$ cat config.mk
export PLATFORM = asap7
export DESIGN_NAME = design_feeder
export DESIGN_NICKNAME = d
export VERILOG_FILES = /design/src/rtl/design_feeder.sv
export SDC_FILE = /design/constraint.sdc
export NUM_CORES = 1
export LEC_CHECK = 0
export BUFFER_PORTS_ARGS = -buffer_cell BUFx3_ASAP7_75t_R
export CORE_ASPECT_RATIO = 0.8
export CORE_MARGIN = 2
export CORE_UTILIZATION = 30
export CORNER = TC
export DETAILED_ROUTE_END_ITERATION = 7
export PLACE_DENSITY = 0.52
export SLEW_MARGIN = 20
export SYNTH_ARGS = -nofsm -noshare
export SYNTH_HDL_FRONTEND = slang
export SYNTH_SLANG_ARGS = --single-unit
$ cat constraint.sdc
# times in ps, capacitances in fF
create_clock -name clk -period 610 [get_ports clk]
set_clock_uncertainty 10 [all_clocks]
set_input_delay 0 -clock clk [delete_from_list [all_inputs] [get_ports clk]]
set_output_delay 0 -clock clk [all_outputs]
set_load 1 [all_outputs]
$ cat src/rtl/design_feeder.sv
// design_feeder
//   Buffered producer stage in front of the `design` block. Words arrive on a
//   valid/ready handshake and are held in a DEPTH-entry circular buffer. The
//   head word is presented as a strobe plus data, and `design`'s `o` returns
//   as the per-word acknowledge.
//
// Ports
//   clk          : single clock, rising edge
//   rst          : synchronous active-high reset
//   in_valid     : upstream word available
//   in_data      : upstream word
//   in_ready     : buffer can accept (registered)
//   out_valid    : head word presented (-> design.i0)
//   out_data     : head word, zero when out_valid=0 (-> design.i1)
//   out_ack      : head word consumed (<- design.o)
//   count        : current occupancy (registered)
//   almost_full  : count >= AF_LEVEL (registered)
//   err_spurious : sticky flag, out_ack seen while out_valid=0
module design_feeder #(
    parameter int unsigned WIDTH    = 32,
    parameter int unsigned DEPTH    = 4,
    parameter int unsigned AF_LEVEL = 3
) (
    input  logic                       clk,
    input  logic                       rst,
    input  logic                       in_valid,
    input  logic [WIDTH-1:0]           in_data,
    output logic                       in_ready,
    output logic                       out_valid,
    output logic [WIDTH-1:0]           out_data,
    input  logic                       out_ack,
    output logic [$clog2(DEPTH):0]     count,
    output logic                       almost_full,
    output logic                       err_spurious
);

    localparam int unsigned PW = $clog2(DEPTH);
    localparam int unsigned CW = PW + 1;

    localparam logic [CW-1:0] DEPTH_C = CW'(DEPTH);
    localparam logic [CW-1:0] AF_C    = CW'(AF_LEVEL);

    logic [WIDTH-1:0] mem [DEPTH];
    logic [PW-1:0]    wr_ptr;
    logic [PW-1:0]    rd_ptr;

    logic             push;
    logic             pop;
    logic [CW-1:0]    count_next;

    // Full/empty come from the occupancy counter only; pointer equality
    // is ambiguous between the two.
    assign out_valid = (count != '0);
    assign out_data  = out_valid ? mem[rd_ptr] : '0;

    // in_ready is a register, so a pop while full cannot admit a push in
    // the same cycle and out_ack has no combinational path to in_ready.
    assign push = in_valid && in_ready;
    assign pop  = out_valid && out_ack;

    always_comb begin
        count_next = count;
        case ({push, pop})
            2'b10:   count_next = count + CW'(1);
            2'b01:   count_next = count - CW'(1);
            default: count_next = count;
        endcase
    end

    always_ff @(posedge clk) begin
        if (rst) begin
            wr_ptr       <= '0;
            rd_ptr       <= '0;
            count        <= '0;
            in_ready     <= 1'b0;
            almost_full  <= 1'b0;
            err_spurious <= 1'b0;
        end else begin
            if (push) begin
                wr_ptr <= (wr_ptr == PW'(DEPTH - 1)) ? '0 : wr_ptr + PW'(1);
            end
            if (pop) begin
                rd_ptr <= (rd_ptr == PW'(DEPTH - 1)) ? '0 : rd_ptr + PW'(1);
            end
            count       <= count_next;
            in_ready    <= (count_next < DEPTH_C);
            almost_full <= (count_next >= AF_C);
            if (out_ack && !out_valid) begin
                err_spurious <= 1'b1;
            end
        end
    end

    // Storage is not reset; stale entries are unreachable once count is 0.
    always_ff @(posedge clk) begin
        if (push) begin
            mem[wr_ptr] <= in_data;
        end
    end

endmodule

$ cat asap7_excerpts/config.mk
# Excerpt of asap7/config.mk
# The design's config.mk overrides what is set with ?=.
export DONT_USE_CELLS          = *x1p*_ASAP7* *xp*_ASAP7*
export DONT_USE_CELLS          += SDF* ICG*
export IO_PLACER_H             ?= M4
export IO_PLACER_V             ?= M5
export MIN_ROUTING_LAYER       ?= M2
export MIN_CLK_ROUTING_LAYER   ?= M4
export MAX_ROUTING_LAYER       ?= M7
$ cat asap7_excerpts/tech.lef
# Excerpt of asap7/lef/asap7_tech_1x_201209.lef
LAYER M1
  TYPE ROUTING ;
  DIRECTION VERTICAL ;
  PITCH 0.036 ;
  WIDTH 0.018 ;
END M1
LAYER M2
  TYPE ROUTING ;
  DIRECTION HORIZONTAL ;
  WIDTH 0.018 ;
  PITCH 0.045 0.036 ;
END M2
LAYER M3
  TYPE ROUTING ;
  DIRECTION VERTICAL ;
  PITCH 0.036 ;
  WIDTH 0.018 ;
END M3
LAYER M4
  TYPE ROUTING ;
  DIRECTION HORIZONTAL ;
  PITCH 0.048 ;
  WIDTH 0.024 ;
END M4
LAYER M5
  TYPE ROUTING ;
  DIRECTION VERTICAL ;
  PITCH 0.048 ;
  WIDTH 0.024 ;
END M5
LAYER M6
  TYPE ROUTING ;
  DIRECTION HORIZONTAL ;
  PITCH 0.064 ;
  WIDTH 0.032 ;
END M6
LAYER M7
  TYPE ROUTING ;
  DIRECTION VERTICAL ;
  PITCH 0.064 ;
  WIDTH 0.032 ;
  TYPE ROUTING ;
  DIRECTION VERTICAL ;
END M7
# Excerpt of asap7/lef/asap7sc7p5t_28_R_1x_220121a.lef
SITE asap7sc7p5t
  CLASS CORE ;
  SIZE 0.054 BY 0.270 ;
END asap7sc7p5t
$ cat asap7_excerpts/setRC.tcl
# Excerpt of asap7/setRC.tcl
# kohm/um and fF/um, for estimates until the routed wires are extracted.
set_layer_rc -layer M2 -resistance 4.62311E-02 -capacitance 1.84542E-01
set_layer_rc -layer M3 -resistance 3.63251E-02 -capacitance 1.53955E-01
set_layer_rc -layer M4 -resistance 2.03083E-02 -capacitance 1.89434E-01
set_layer_rc -layer M5 -resistance 1.93005E-02 -capacitance 1.71593E-01
set_layer_rc -layer M6 -resistance 1.18619E-02 -capacitance 1.76146E-01
set_layer_rc -layer M7 -resistance 1.25311E-02 -capacitance 1.47030E-01
set_wire_rc -signal -resistance 3.23151E-02 -capacitance 1.73323E-01
set_wire_rc -clock -resistance 5.13971E-02 -capacitance 1.44549E-01
$ cat asap7_excerpts/cells.lib
/* Parts of the Liberty data used for synthesis and timing (excerpt, values as in the source).
   Cells: for some kinds of gate, the type with the most total area after synthesis of run 1. Some
   cells of the worst setup path after layout of run 1 are included. Some of that path's arcs have
   their delay table, with only the index points near the path's slews and loads. Where several
   tables fit an arc's edges, the slowest sets its delay; tables that set no delay on this path are
   left out. Further tables are examples, with their first few index points only. All files have the
   units and conditions of the first. Other cells, attributes and tables are omitted. */
/* asap7/lib/NLDM/asap7sc7p5t_AO_RVT_TT_nldm_211120.lib.gz */
library (asap7sc7p5t_AO_RVT_TT_nldm_211120) {
  delay_model : table_lookup;
  capacitive_load_unit (1,ff);
  leakage_power_unit : "1pW";
  time_unit : "1ps";
  voltage_unit : "1V";
  nom_temperature : 25;
  nom_voltage : 0.7;
  operating_conditions (PVT_0P7V_25C) {
    process : 1;
    temperature : 25;
    voltage : 0.7;
  }
  cell (AO21x1_ASAP7_75t_R) {
    area : 0.08748;
    leakage_power () {
      value : 121.333;
    }
    pin (Y) {
      direction : output;
      function : "(A1 * A2) + (B)";
    }
    pin (A1) {
      direction : input;
      capacitance : 0.556025;
    }
    pin (A2) {
      direction : input;
      capacitance : 0.57002;
    }
    pin (B) {
      direction : input;
      capacitance : 0.570737;
    }
  }
}
/* asap7/lib/NLDM/asap7sc7p5t_INVBUF_RVT_TT_nldm_220122.lib.gz */
library (asap7sc7p5t_INVBUF_RVT_TT_nldm_211120) {
  lu_table_template (delay_template_7x7_x1) {
    variable_1 : input_net_transition;
    variable_2 : total_output_net_capacitance;
  }
  cell (BUFx3_ASAP7_75t_R) {
    area : 0.08748;
    pin (Y) {
      direction : output;
      function : "A";
      timing () {
        related_pin : "A";
        timing_sense : positive_unate;
        timing_type : combinational;
        cell_fall (delay_template_7x7_x1) {
          index_1 ("10, 20, 40");
          index_2 ("1.44, 2.88");
          values ( \
            "18.3329, 20.5664", \
            "22.0225, 24.2364", \
            "28.2286, 30.5576" \
          );
        }
      }
    }
    pin (A) {
      direction : input;
      capacitance : 0.62959;
    }
  }
}
/* asap7/lib/NLDM/asap7sc7p5t_OA_RVT_TT_nldm_211120.lib.gz */
library (asap7sc7p5t_OA_RVT_TT_nldm_211120) {
  lu_table_template (delay_template_7x7_x1) {
    variable_1 : input_net_transition;
    variable_2 : total_output_net_capacitance;
  }
  cell (OA211x2_ASAP7_75t_R) {
    area : 0.11664;
    leakage_power () {
      value : 158.446;
    }
    pin (Y) {
      direction : output;
      function : "(A1 * B * C) + (A2 * B * C)";
      timing () {
        related_pin : "B";
        timing_sense : positive_unate;
        timing_type : combinational;
        when : "(A1 * A2 * C)";
        cell_fall (delay_template_7x7_x1) {
          index_1 ("10, 20");
          index_2 ("1.44, 2.88, 5.76");
          values ( \
            "36.8354, 40.8781, 47.2683", \
            "40.1358, 44.159, 50.5925" \
          );
        }
      }
    }
    pin (A1) {
      direction : input;
      capacitance : 0.488092;
    }
    pin (A2) {
      direction : input;
      capacitance : 0.516908;
    }
    pin (B) {
      direction : input;
      capacitance : 0.393812;
    }
    pin (C) {
      direction : input;
      capacitance : 0.404454;
    }
  }
}
/* asap7/lib/NLDM/asap7sc7p5t_SEQ_RVT_TT_nldm_220123.lib */
library (asap7sc7p5t_SEQ_RVT_TT_nldm_220123) {
  lu_table_template (delay_template_7x7) {
    variable_1 : input_net_transition;
    variable_2 : total_output_net_capacitance;
  }
  power_lut_template (passive_power_template_7x1) {
    variable_1 : input_transition_time;
  }
  cell (DFFHQNx1_ASAP7_75t_R) {
    area : 0.2916;
    leakage_power () {
      value : 229.737;
    }
    pin (QN) {
      direction : output;
      function : "IQN";
    }
    pin (CLK) {
      direction : input;
      capacitance : 0.474736;
      internal_power () {
        when : "(!D * !QN)";
        fall_power (passive_power_template_7x1) {
          index_1 ("5, 10");
          values ( \
            "0.573837, 0.570405" \
          );
        }
      }
    }
    pin (D) {
      direction : input;
      capacitance : 0.558822;
    }
    ff (IQN,IQNN) {
      clocked_on : "CLK";
      next_state : "!D";
    }
  }
  cell (DFFHQNx3_ASAP7_75t_R) {
    area : 0.32076;
    pin (QN) {
      direction : output;
      function : "IQN";
      timing () {
        related_pin : "CLK";
        timing_sense : non_unate;
        timing_type : rising_edge;
        cell_rise (delay_template_7x7) {
          index_1 ("10, 20, 40");
          index_2 ("11.52, 23.04, 46.08");
          values ( \
            "85.5842, 104.279, 136.909", \
            "88.8184, 107.512, 140.142", \
            "94.2572, 112.953, 145.583" \
          );
        }
      }
    }
    pin (CLK) {
      direction : input;
      capacitance : 0.475262;
    }
    pin (D) {
      direction : input;
      capacitance : 0.55868;
    }
    ff (IQN,IQNN) {
      clocked_on : "CLK";
      next_state : "!D";
    }
  }
}
/* asap7/lib/NLDM/asap7sc7p5t_SIMPLE_RVT_TT_nldm_211120.lib.gz */
library (asap7sc7p5t_SIMPLE_RVT_TT_nldm_211120) {
  lu_table_template (delay_template_7x7_x1) {
    variable_1 : input_net_transition;
    variable_2 : total_output_net_capacitance;
  }
  power_lut_template (power_template_7x7_x1) {
    variable_1 : input_transition_time;
    variable_2 : total_output_net_capacitance;
  }
  cell (NAND2x1_ASAP7_75t_R) {
    area : 0.08748;
    leakage_power () {
      value : 91.2355;
    }
    pin (Y) {
      direction : output;
      function : "(!A) + (!B)";
      timing () {
        related_pin : "B";
        timing_sense : negative_unate;
        timing_type : combinational;
        cell_fall (delay_template_7x7_x1) {
          index_1 ("40, 80");
          index_2 ("0.72, 1.44, 2.88");
          values ( \
            "12.9037, 16.8992, 23.1671", \
            "15.9811, 21.3879, 30.0204" \
          );
        }
      }
    }
    pin (A) {
      direction : input;
      capacitance : 0.990183;
    }
    pin (B) {
      direction : input;
      capacitance : 0.990331;
    }
  }
  cell (NOR2x1_ASAP7_75t_R) {
    area : 0.08748;
    leakage_power () {
      value : 82.0628;
    }
    pin (Y) {
      direction : output;
      function : "(!A * !B)";
      internal_power () {
        related_pin : "B";
        rise_power (power_template_7x7_x1) {
          index_1 ("5, 10");
          index_2 ("0.72, 1.44, 2.88");
          values ( \
            "0.228081, 0.232551, 0.235763", \
            "0.22085, 0.227728, 0.229636" \
          );
        }
      }
    }
    pin (A) {
      direction : input;
      capacitance : 1.00136;
    }
    pin (B) {
      direction : input;
      capacitance : 1.01718;
    }
  }
}
# == The excerpt's cells in the synthesized netlist of run 1 ==
# synth_cell_usage
lib_cell,count,area_um2
DFFHQNx1,140,40.824
NOR2x1,130,11.372
AO21x1,101,8.835
OA211x2,66,7.698
NAND2x1,67,5.861
BUFx3,5,0.437
types not in the excerpt (24),220,18.487
total,729,93.516

# == Worst setup path after layout of run 1, arc by arc ==
# Extracted parasitics: loads include the wires, and delays are computed at the effective capacitance, not at the whole load.
# layout_path_start
path_type,register to output
launch_clock_arrival_ps,83.2
# layout_path_arcs
lib_cell,pins,edges,input_wire_delay_ps,input_slew_ps,load_fF,cell_delay_ps
DFFHQNx3,CLK->QN,rise->rise,0.0,15.0,42.17,128.7
BUFx3,A->Y,rise->rise,12.5,155.7,21.87,67.6
NAND2x1,B->Y,rise->fall,7.0,77.6,0.62,15.0
OA211x2,B->Y,fall->fall,0.0,19.1,0.99,38.5
OA21x2,A1->Y,fall->fall,0.1,18.6,0.65,25.4
BUFx3,A->Y,fall->fall,0.0,10.2,1.35,18.2
# layout_path_end
t_arrival_ps,396.6
required_ps,600.0
slack_ps,203.4

==> impl_metrics.ini, run 1 <==
[route]
m4_routed_length_um = 132
postRouteAntennaNets = 0
top_layer_used = M5
wire_per_inst_um = 1.69
drt_first_iter_violations = 106
detailedRoute.firstPassIterationCount = 4
route.m3.wl_um = 800
vias_per_std_cell = 6.00
via_count = 6694
finalWirelength_um = 1880
drc = 0
m2_length_um = 890

[pwr]
cellLeakagePower_nw = 108
swShare = 0.295
power_report.internal_total_mw = 1.01
power.density_nw_per_um2 = 11900
worst_ir_drop_vdd_mv = 2.70
netSwitchingPower_mw = 0.423
power.total_mw = 1.43
share_comb_of_total_power = 0.399
power.share.sequential = 0.389
share_clk_of_total_power = 0.212

[clocking]
htree_num_levels = 4
tritoncts_num_sinks = 140
tritoncts = done
post-cts-setup-buffers = 0
clk_pin_slew_worst_paths_ps = 15
clock_latency_ps = 84
clock_tree.root_cell = BUFx4
clock_path_buffers = 2
numCtsBuffers = 17

[setup_path]
worstPathMaxFanout = 47
critical_path.startpoint_type = register
timing.rr.end = almost_full
cp_common_cell = BUFx3
worst-endpoint-arrival_ps = 397
worst-setup-path-type = reg2out
worstPathCellList = BUFx3, NAND2x1, OA211x2, OA21x2, BUFx3
max_stage_delay_ps = 129
timing.critical_path.max_delay_family = flip-flops
worst_r2r_path_depth = 10
cpMaxStageDelayCell = DFFHQNx3
path_buf_inv = 2
end_kind = output port
worstPathRequired_ps = 600
ff2ff_setup_slack_ps = 230
reg2reg_from = count[0]

[synthesis]
number_of_library_cell_types_mapped_by_synthesis = 30
netlist_instances = 729
async_reset_ff_frac = 0
synth_top_area_frac = 0.437
seq_area_frac_synth = 0.437
synth_area_um2 = 93.5
synthTopCellsByArea = DFFHQNx1 (44%), NOR2x1 (12%), AO21x1 (9.4%), OA211x2 (8.2%), NAND2x1 (6.3%)
synthesis.yosys.warnings = 1
main_synth_ff_type = DFFHQNx1
synth_seq_cells = 140
synth_nets = 766
avgSynthCellArea_um2 = 0.128
cell_type_contributing_the_most_total_cell_area_after_synthesis = DFFHQNx1

[timing]
max_freq_mhz = 2460
final_hold_vio_count = 0
final_critical_path_setup_slack_ps = 203
final.hold.worst_slack_ps = 7.59
max_slew.worst_pin.slew_ps = 226
timing.final.max_slew_violations = 0
setup_viol_count_final = 0
setup-tns-final_ps = 0
final_period_minus_worst_setup_slack_ps = 407
slew-limit-headroom = 0.292
rsz_0062_raised_after_global_routing = false
fin_crit_sh = 0.666

[floorplanning]
floorplan.initialDensity = 0.309
die_h_um = 19.8
design.portCount = 75
die_area_um2 = 470
fp.dieW_um = 23.7
core_area_um2 = 303
num_rows = 57

[layout]
nNetsFinal = 1025
synthesis_to_layout_area_growth_pct = 28.8
drive_above_1_share = 0.471
antenna-diode-count = 0

[global_route]
first_pass_grt_wire_length_um = 2980
grt_overflow = 0
grt_usage = 0.0490
pin_count_of_the_biggest_net_entering_global_routing = 49
via_count_of_the_first_global_routing_pass = 6116

[min_path]
worst_hold_launch = out_ack
min_delay_path_depth = 6
hold_class = in2reg

[run_status]
run_status = complete, no violations

[placed_design]
detailedPlacementHpwl_um = 1170
port_buffers = 74
place.gp.congestion = 0.512
preCtsSetupSlack_ps = 246

[job]
max-cap-violations = 0
cells by family (layout without fill, tap and decap cells):
logic type                 after synthesis  in the layout  share of synthesized area
DFF                                    140            140                      0.437
xor gates and xnor gates                 5              5                    0.00857
and+or+nand+nor                        217            217                      0.207
buffers and inverters                  131            403                     0.0934
AOI/OAI and AO/OA                      235            235                      0.252
adders and majority gates                1              1                    0.00218
how the worst max path moves through the flow:
stage                        start            to  slack [ps]  cells after the start
after floorplan           count[0]   almost_full         242                      9
after global placement    count[0]   almost_full         247                      9
after detailed placement  count[0]   almost_full         246                      9
after CTS                 register   out_data[4]         199                      5
after global routing      register  out_data[20]         183                      5
final                     register  out_data[20]         203                      5
worst min-delay path: cells and delay by family:
kind          cells  cell delay, ps
simple gates      3              59
buf+inv           3              54
Yosys cell counts, types with 3 or more instances:
master,n
NOR2x1,130
BUFx4f,8
AO21x1,101
BUFx12f,5
BUFx2,33
AO21x2,28
INVx1,78
OA211x2,66
DFFHQNx1,140
OA21x2,35
NAND2x1,67
AND3x1,5
AOI21x1,3
OR2x2,3
BUFx3,5
XNOR2x2,4
AND2x2,5
metal layers:
metal | track usage | vias up
M7 | 0 | -
M3 | 0.0871 | 214
M2 | 0.119 | 3526
M4 | 0.0208 | 55
M1 | - | 2899
M5 | 0.0146 | 0
M6 | 0 | 0
cell type report:
class / count / area [um2]
Sequential cell: 140 / 40.9
Multi-Input combinational cell: 458 / 44.0
Fill cell: 1601 / 182
Timing Repair Buffer: 292 / 22.6
Clock inverter: 8 / 0.962
Inverter: 79 / 3.50
Clock buffer: 24 / 5.23
Tap cell: 114 / 3.32
flip-flops by register name, indices dropped and copies added (netlist names), named ones only:
signal / count
mem: 128
count: 3
rd_ptr: 2
wr_ptr: 2
almost_full: 1
err_spurious: 1
in_ready: 1
metrics by stage:
stage               cells  area, um2  utilization
floorplan             729       93.5            -
global placement      876       99.1        0.328
detailed placement    876       99.1        0.328
CTS                  1091        119        0.392
global route         1115        120        0.398
finish               1115        120        0.398
timing repair:
action / 4_1_cts / 5_1_grt
endpoints found under the hold margin: 140 / 20
resized for setup: 0 / 0
hold buffers: 183 / 24
power groups by stage:
stage / clock network, mW / logic [mW] / registers [mW]
after global routing: 0.318 / 0.608 / 0.565
after global placement: 0 / 0.529 / 0.569
final: 0.305 / 0.572 / 0.558
after floorplan: 0 / 0.439 / 0.559
after detailed placement: 0 / 0.531 / 0.568
after CTS: 0.309 / 0.575 / 0.559
layout by cell type, fill, tap and decap left out, types with 4 or more instances in the layout:
cell	n
BUFx2	209
DFFHQNx1	139
NOR2x1	130
AO21x1	101
BUFx3	84
INVx1	78
NAND2x1	67
OA211x2	66
OA21x2	35
AO21x2	28
BUFx10	18
AND3x1	5
AND2x2	5
XNOR2x2	4
No activity file was read; power rests on OpenSTA's default activity.
==> run 2: changes to the inputs <==
Settings changed: ABC_AREA from default to 1.
Clock period 610 ps to 390 ps, I/O delays scaled along.
==> run 2 against run 1 <==
Synthesized area is 4.8% lower. Sequential power is 59% higher. Utilization is 0.38 points higher. Design area is 3.3% lower. Sequential share of layout area is 1.1 points higher. Critical path type unchanged.
==> impl_metrics.ini, run 2 <==
[layout]
final_common_cell = AO21x1
largest_register = mem
final_cell_mix = AO21x1 (257), BUFx2 (207), DFFHQNx1 (139)
antenna-diode-count = 0
synthesis_to_layout_area_growth_pct = 30.8
nNetsFinal = 967
finish.cell_count_without_fillers = 1055
layout_top_registers = mem: 128 flops, count: 3 flops
drive_above_1_share = 0.362
largest_register_ffs = 128

[synthesis]
async_reset_ff_frac = 0
synth_top_area_frac = 0.458
netlist_instances = 668
synth_most_common_cell = AO21x1
synth_nets = 705
avgSynthCellArea_um2 = 0.133
synthesis.yosys.warnings = 1
seq_area_frac_synth = 0.458
yosys-top-cells-count = AO21x1 (257), DFFHQNx1 (140), NOR2x1 (130)
cell_type_contributing_the_most_total_cell_area_after_synthesis = DFFHQNx1
number_of_library_cell_types_mapped_by_synthesis = 24
main_synth_ff_type = DFFHQNx1
synth_seq_cells = 140
synthTopCellsByArea = DFFHQNx1 (46%), AO21x1 (25%), NOR2x1 (13%), AOI21x1 (5.0%), BUFx2 (2.5%)
synth_area_um2 = 89.1

[setup_path]
path_buf_inv = 2
ff2ff_setup_slack_ps = 68
critical_path.startpoint_type = register
timing.critical_path.max_delay_family = buffers and inverters
worstPathCellList = BUFx3, AO21x1, AO21x1, AOI21x1, BUFx3
timing.rr.end = almost_full
worst-endpoint-arrival_ps = 337
worstPathMaxFanout = 64
worst_r2r_path_depth = 8
end_kind = output port
cpMaxStageDelayCell = BUFx3
max_stage_delay_ps = 74
cp_num_cells = 5
worst-setup-path-type = reg2out
worstPathRequired_ps = 380
reg2reg_from = count[0]

[placed_design]
detailedPlacementHpwl_um = 1220
place_inst = 816
place.gp.congestion = 0.523
port_buffers = 74

[route]
postRouteAntennaNets = 0
finalWirelength_um = 2000
drt_first_iter_violations = 74
vias_per_std_cell = 6.36
detailedRoute.firstPassIterationCount = 4
wire_per_inst_um = 1.90
drc = 0
via_count = 6705

[timing]
fin_crit_sh = 0.891
setup_viol_count_final = 0
max_freq_mhz = 2880
timing.final.max_slew_violations = 0
final_hold_vio_count = 0
rsz_0062_raised_after_global_routing = false
final.hold.worst_slack_ps = 6.15
final_period_minus_worst_setup_slack_ps = 347
setup-tns-final_ps = 0
slew-limit-headroom = 0.456
max_slew.worst_pin.slew_ps = 174

[pwr]
power.density_nw_per_um2 = 19900
cellLeakagePower_nw = 104
worst_ir_drop_vdd_mv = 5.37

[global_route]
first_pass_grt_wire_length_um = 3160
grt_overflow = 0
pin_count_of_the_biggest_net_entering_global_routing = 65
via_count_of_the_first_global_routing_pass = 6386
grt_usage = 0.0538

[clocking]
tritoncts_num_sinks = 140
clock_tree.root_cell = BUFx4
htree_num_levels = 4
post-cts-setup-buffers = 0
tritoncts = done
numCtsBuffers = 17
clock_path_buffers = 2
clk_pin_slew_worst_paths_ps = 16
clock_latency_ps = 84

[min_path]
worst_hold_launch = in_valid
hold_class = in2reg
holdPathEnd = wr_ptr[0]
min_delay_path_depth = 6

[job]
max-cap-violations = 0

[floorplanning]
design.portCount = 75
die_h_um = 19.4
num_rows = 56
floorplan.initialDensity = 0.307
die_area_um2 = 452
core_area_um2 = 290
fp.dieW_um = 23.3

[run_status]
run_status = complete, no violations
==> run 2: cell types whose count changed after synthesis, sizes merged, moves of 3 or more <==
cell,change
AND2,-3
AO21,+128
INV,-63
OA211,-66
AOI21,+35
XNOR2,-4
NAND3,+3
OAI21,+5
NAND2,-58
OA21,-35
==> run 2: worst max path at each step <==
stage                   from            to  slack [ps]
CTS                 register  out_data[30]          37
detailed placement  count[0]   almost_full          66
finish              register  out_data[13]          43
global route        register  out_data[30]          25
global placement    count[0]   almost_full          78
floorplan           count[0]   almost_full          88
==> run 2: through the flow <==
stage | power [mW] | setup slack, ps | area, um2 | utilization
final | 2.32 | 42.6 | 116 | 0.402
after detailed placement | 1.78 | 66.4 | 95.3 | 0.329
after floorplan | 1.58 | 88.3 | 89.1 | -
after global routing | 2.41 | 25.3 | 116 | 0.402
after CTS | 2.33 | 37.2 | 114 | 0.393
after global placement | 1.77 | 77.8 | 95.3 | 0.329
==> run 2: repair_timing <==
| item | CTS | global route |
|---|---|---|
| hold buffers | 170 | 37 |
| endpoints found under the hold margin | 140 | 40 |
| resized for setup | 0 | 0 |
==> run 2: final cells by class <==
| cell class | count | area [um2] |
|---|---|---|
| multi-input cells | 461 | 42.4 |
| clock buffers | 24 | 5.41 |
| fillers | 1453 | 173 |
| inverters | 16 | 0.802 |
| flip-flops and latches | 140 | 40.8 |
| clock inverters | 8 | 0.729 |
| repair buffers | 294 | 23.0 |
| well taps | 112 | 3.27 |
==> run 2: per-layer routing <==
layer / global-route usage / wire length [um] / part of all wire
M7: 0 / 0 / 0
M2: 0.118 / 837 / 0.42
M6: 0 / 0 / 0
M3: 0.109 / 979 / 0.49
M5: 0.0140 / 50 / 0.025
M4: 0.0208 / 135 / 0.067
==> run 2: cell families after synthesis <==
| logic type | Yosys count | synth area share |
|---|---|---|
| buffers and inverters | 67 | 0.0651 |
| adder cells (fa/ha/maj) | 1 | 0.00229 |
| XOR/XNOR | 1 | 0.00180 |
| flip-flops | 140 | 0.458 |
| AO/OA/AOI/OAI | 300 | 0.309 |
| AND/OR/NAND/NOR | 159 | 0.164 |
==> run 2: power breakdown <==
group          internal (mW)  total [mW]  switching, mW  leakage [nW]
Clock                  0.303       0.483          0.180          9.11
Sequential             0.762       0.889          0.127          31.4
Combinational          0.519       0.950          0.431          63.2
==> run 2: tightest hold or removal path, stage by stage <==
cell	delay, ps
BUFx2	13
BUFx3	14
BUFx2	18
NAND2x2	16
OR2x2	33
AND3x1	18
==> run 3: changes to the inputs <==
Settings changed: CTS_BUF_LIST from default to BUFx2_ASAP7_75t_R BUFx4_ASAP7_75t_R BUFx8_ASAP7_75t_R, SETUP_SLACK_MARGIN from default to 30.0.
==> run 3 against run 2 <==
Global-route usage barely moved. Largest power group unchanged. Sequential share of layout area is 1.1 points higher. Worst hold slack got worse by 2.6 ps. First-iteration DRC count increased by 27%. Combinational power decreased by 0.6%. Die area unchanged. Via count is 1.7% lower. Count of clock-buffer cells in the layout fell by 6. Critical endpoint is now out_data[14]. Wire length shrank 0.45%. Sequential power hardly changed. Non-clock buffer count down 24.
==> impl_metrics.ini, run 3 (synthesized netlist as in run 2, its figures left out) <==
[pwr]
power.total_mw = 2.17
worst_ir_drop_vdd_mv = 5.02
cellLeakagePower_nw = 98.6
swShare = 0.336
power.share.sequential = 0.409
power.density_nw_per_um2 = 19300
share_comb_of_total_power = 0.435
power_report.internal_total_mw = 1.44
netSwitchingPower_mw = 0.730
share_clk_of_total_power = 0.157

[clocking]
clock_latency_ps = 78
clock_path_buffers = 2
clk_pin_slew_worst_paths_ps = 18
tritoncts = done
tritoncts_num_sinks = 140
numCtsBuffers = 17
clock_tree.root_cell = BUFx4
htree_num_levels = 4

[setup_path]
end_kind = output port
worst_r2r_path_depth = 8
timing.rr.end = almost_full
worstPathMaxFanout = 64
ff2ff_setup_slack_ps = 67
worst-setup-path-type = reg2out
worst-endpoint-arrival_ps = 332
critical_path.startpoint_type = register
reg2reg_from = count[0]
worstPathRequired_ps = 380

[timing]
max_slew.worst_pin.slew_ps = 175
final_period_minus_worst_setup_slack_ps = 342
max_freq_mhz = 2920
final_hold_vio_count = 0
setup_viol_count_final = 0
fin_crit_sh = 0.878
setup-tns-final_ps = 0
slew-limit-headroom = 0.455
timing.final.max_slew_violations = 0
final_critical_path_setup_slack_ps = 47.5
rsz_0062_raised_after_global_routing = true

[floorplanning]
die_h_um = 19.4
die_area_um2 = 452
num_rows = 56
design.portCount = 75
core_area_um2 = 290
fp.dieW_um = 23.3
floorplan.initialDensity = 0.307

[global_route]
grt_usage = 0.0538
first_pass_grt_wire_length_um = 3160
pin_count_of_the_biggest_net_entering_global_routing = 65
via_count_of_the_first_global_routing_pass = 6428
grt_overflow = 0

[route]
drc = 0
drt_first_iter_violations = 94
wire_per_inst_um = 1.93
postRouteAntennaNets = 0
via_count = 6591
detailedRoute.firstPassIterationCount = 4
finalWirelength_um = 1990
vias_per_std_cell = 6.39

[layout]
n_fill_cell = 1424
antenna-diode-count = 0
final_common_cell = AO21x1
synthesis_to_layout_area_growth_pct = 26.7
largest_register_ffs = 128
final_cell_mix = AO21x1 (257), BUFx2 (183), DFFHQNx1 (139)
largest_register = mem
drive_above_1_share = 0.345
layout_top_registers = mem: 128 flops, count: 3 flops
utilization = 0.389
nNetsFinal = 943

[job]
max-cap-violations = 0

[placed_design]
preCtsSetupSlack_ps = 66.4
detailedPlacementHpwl_um = 1220
place.gp.congestion = 0.523
port_buffers = 74

[min_path]
holdPathEnd = mem[2][21]
min_delay_path_depth = 6
worst_hold_launch = in_data[21]
hold_class = in2reg

[run_status]
run_status = complete, no violations
run 3: area by class of cell:
type,count,area [um2],share of cell area
timing repair buffer,270,21.2,0.188
multi-input combinational,461,42.4,0.376
inverter,16,0.802,0.00711
sequential,140,40.8,0.362
clock inverter,14,1.17,0.0103
clock buffer,18,3.08,0.0273
tap,112,3.27,0.0289
run 3: metal layers:
layer  vias to the layer above  track usage  wire (um)
M7                           -            0          0
M4                          58       0.0188        129
M6                           0            0          0
M3                         258        0.109        969
M2                        3540        0.119        843
M1                        2735            -          -
M5                           0       0.0150         52
run 3: worst max-delay path, stage by stage (launching register included):
cell	delay [ps]
DFFHQNx2	63
BUFx3	74
AO21x1	43
AO21x1	25
AOI21x1	14
BUFx3	23
run 3: worst max-delay path by stage:
stage	endpoint
after floorplan	almost_full
after global placement	almost_full
after detailed placement	almost_full
after CTS	out_data[30]
after global routing	out_data[30]
final	out_data[14]
run 3: per-stage QoR:
step / std cells / instance area (um2) / hold WS (ps)
detailed placement: 816 / 95.3 / 3.93
global placement: 816 / 95.3 / 4.16
CTS: 1018 / 112 / -49.3
finish: 1031 / 113 / 3.56
floorplan: 668 / 89.1 / -15.3
global route: 1031 / 113 / 0.000770
run 3: timing repair:
item,4_1_cts,5_1_grt
endpoints found under the setup margin,0,1
hold buffers,170,13
hold endpoints to repair,140,24
setup buffers,0,0
gates resized for setup,0,0
run 3: power groups by stage:
| stage | clock (mW) | combinational (mW) | sequential (mW) |
|---|---|---|---|
| detailed placement | 0 | 0.877 | 0.904 |
| global route | 0.360 | 1.00 | 0.897 |
| finish | 0.340 | 0.944 | 0.888 |
| global placement | 0 | 0.869 | 0.901 |
| floorplan | 0 | 0.695 | 0.889 |
| CTS | 0.347 | 0.953 | 0.888 |
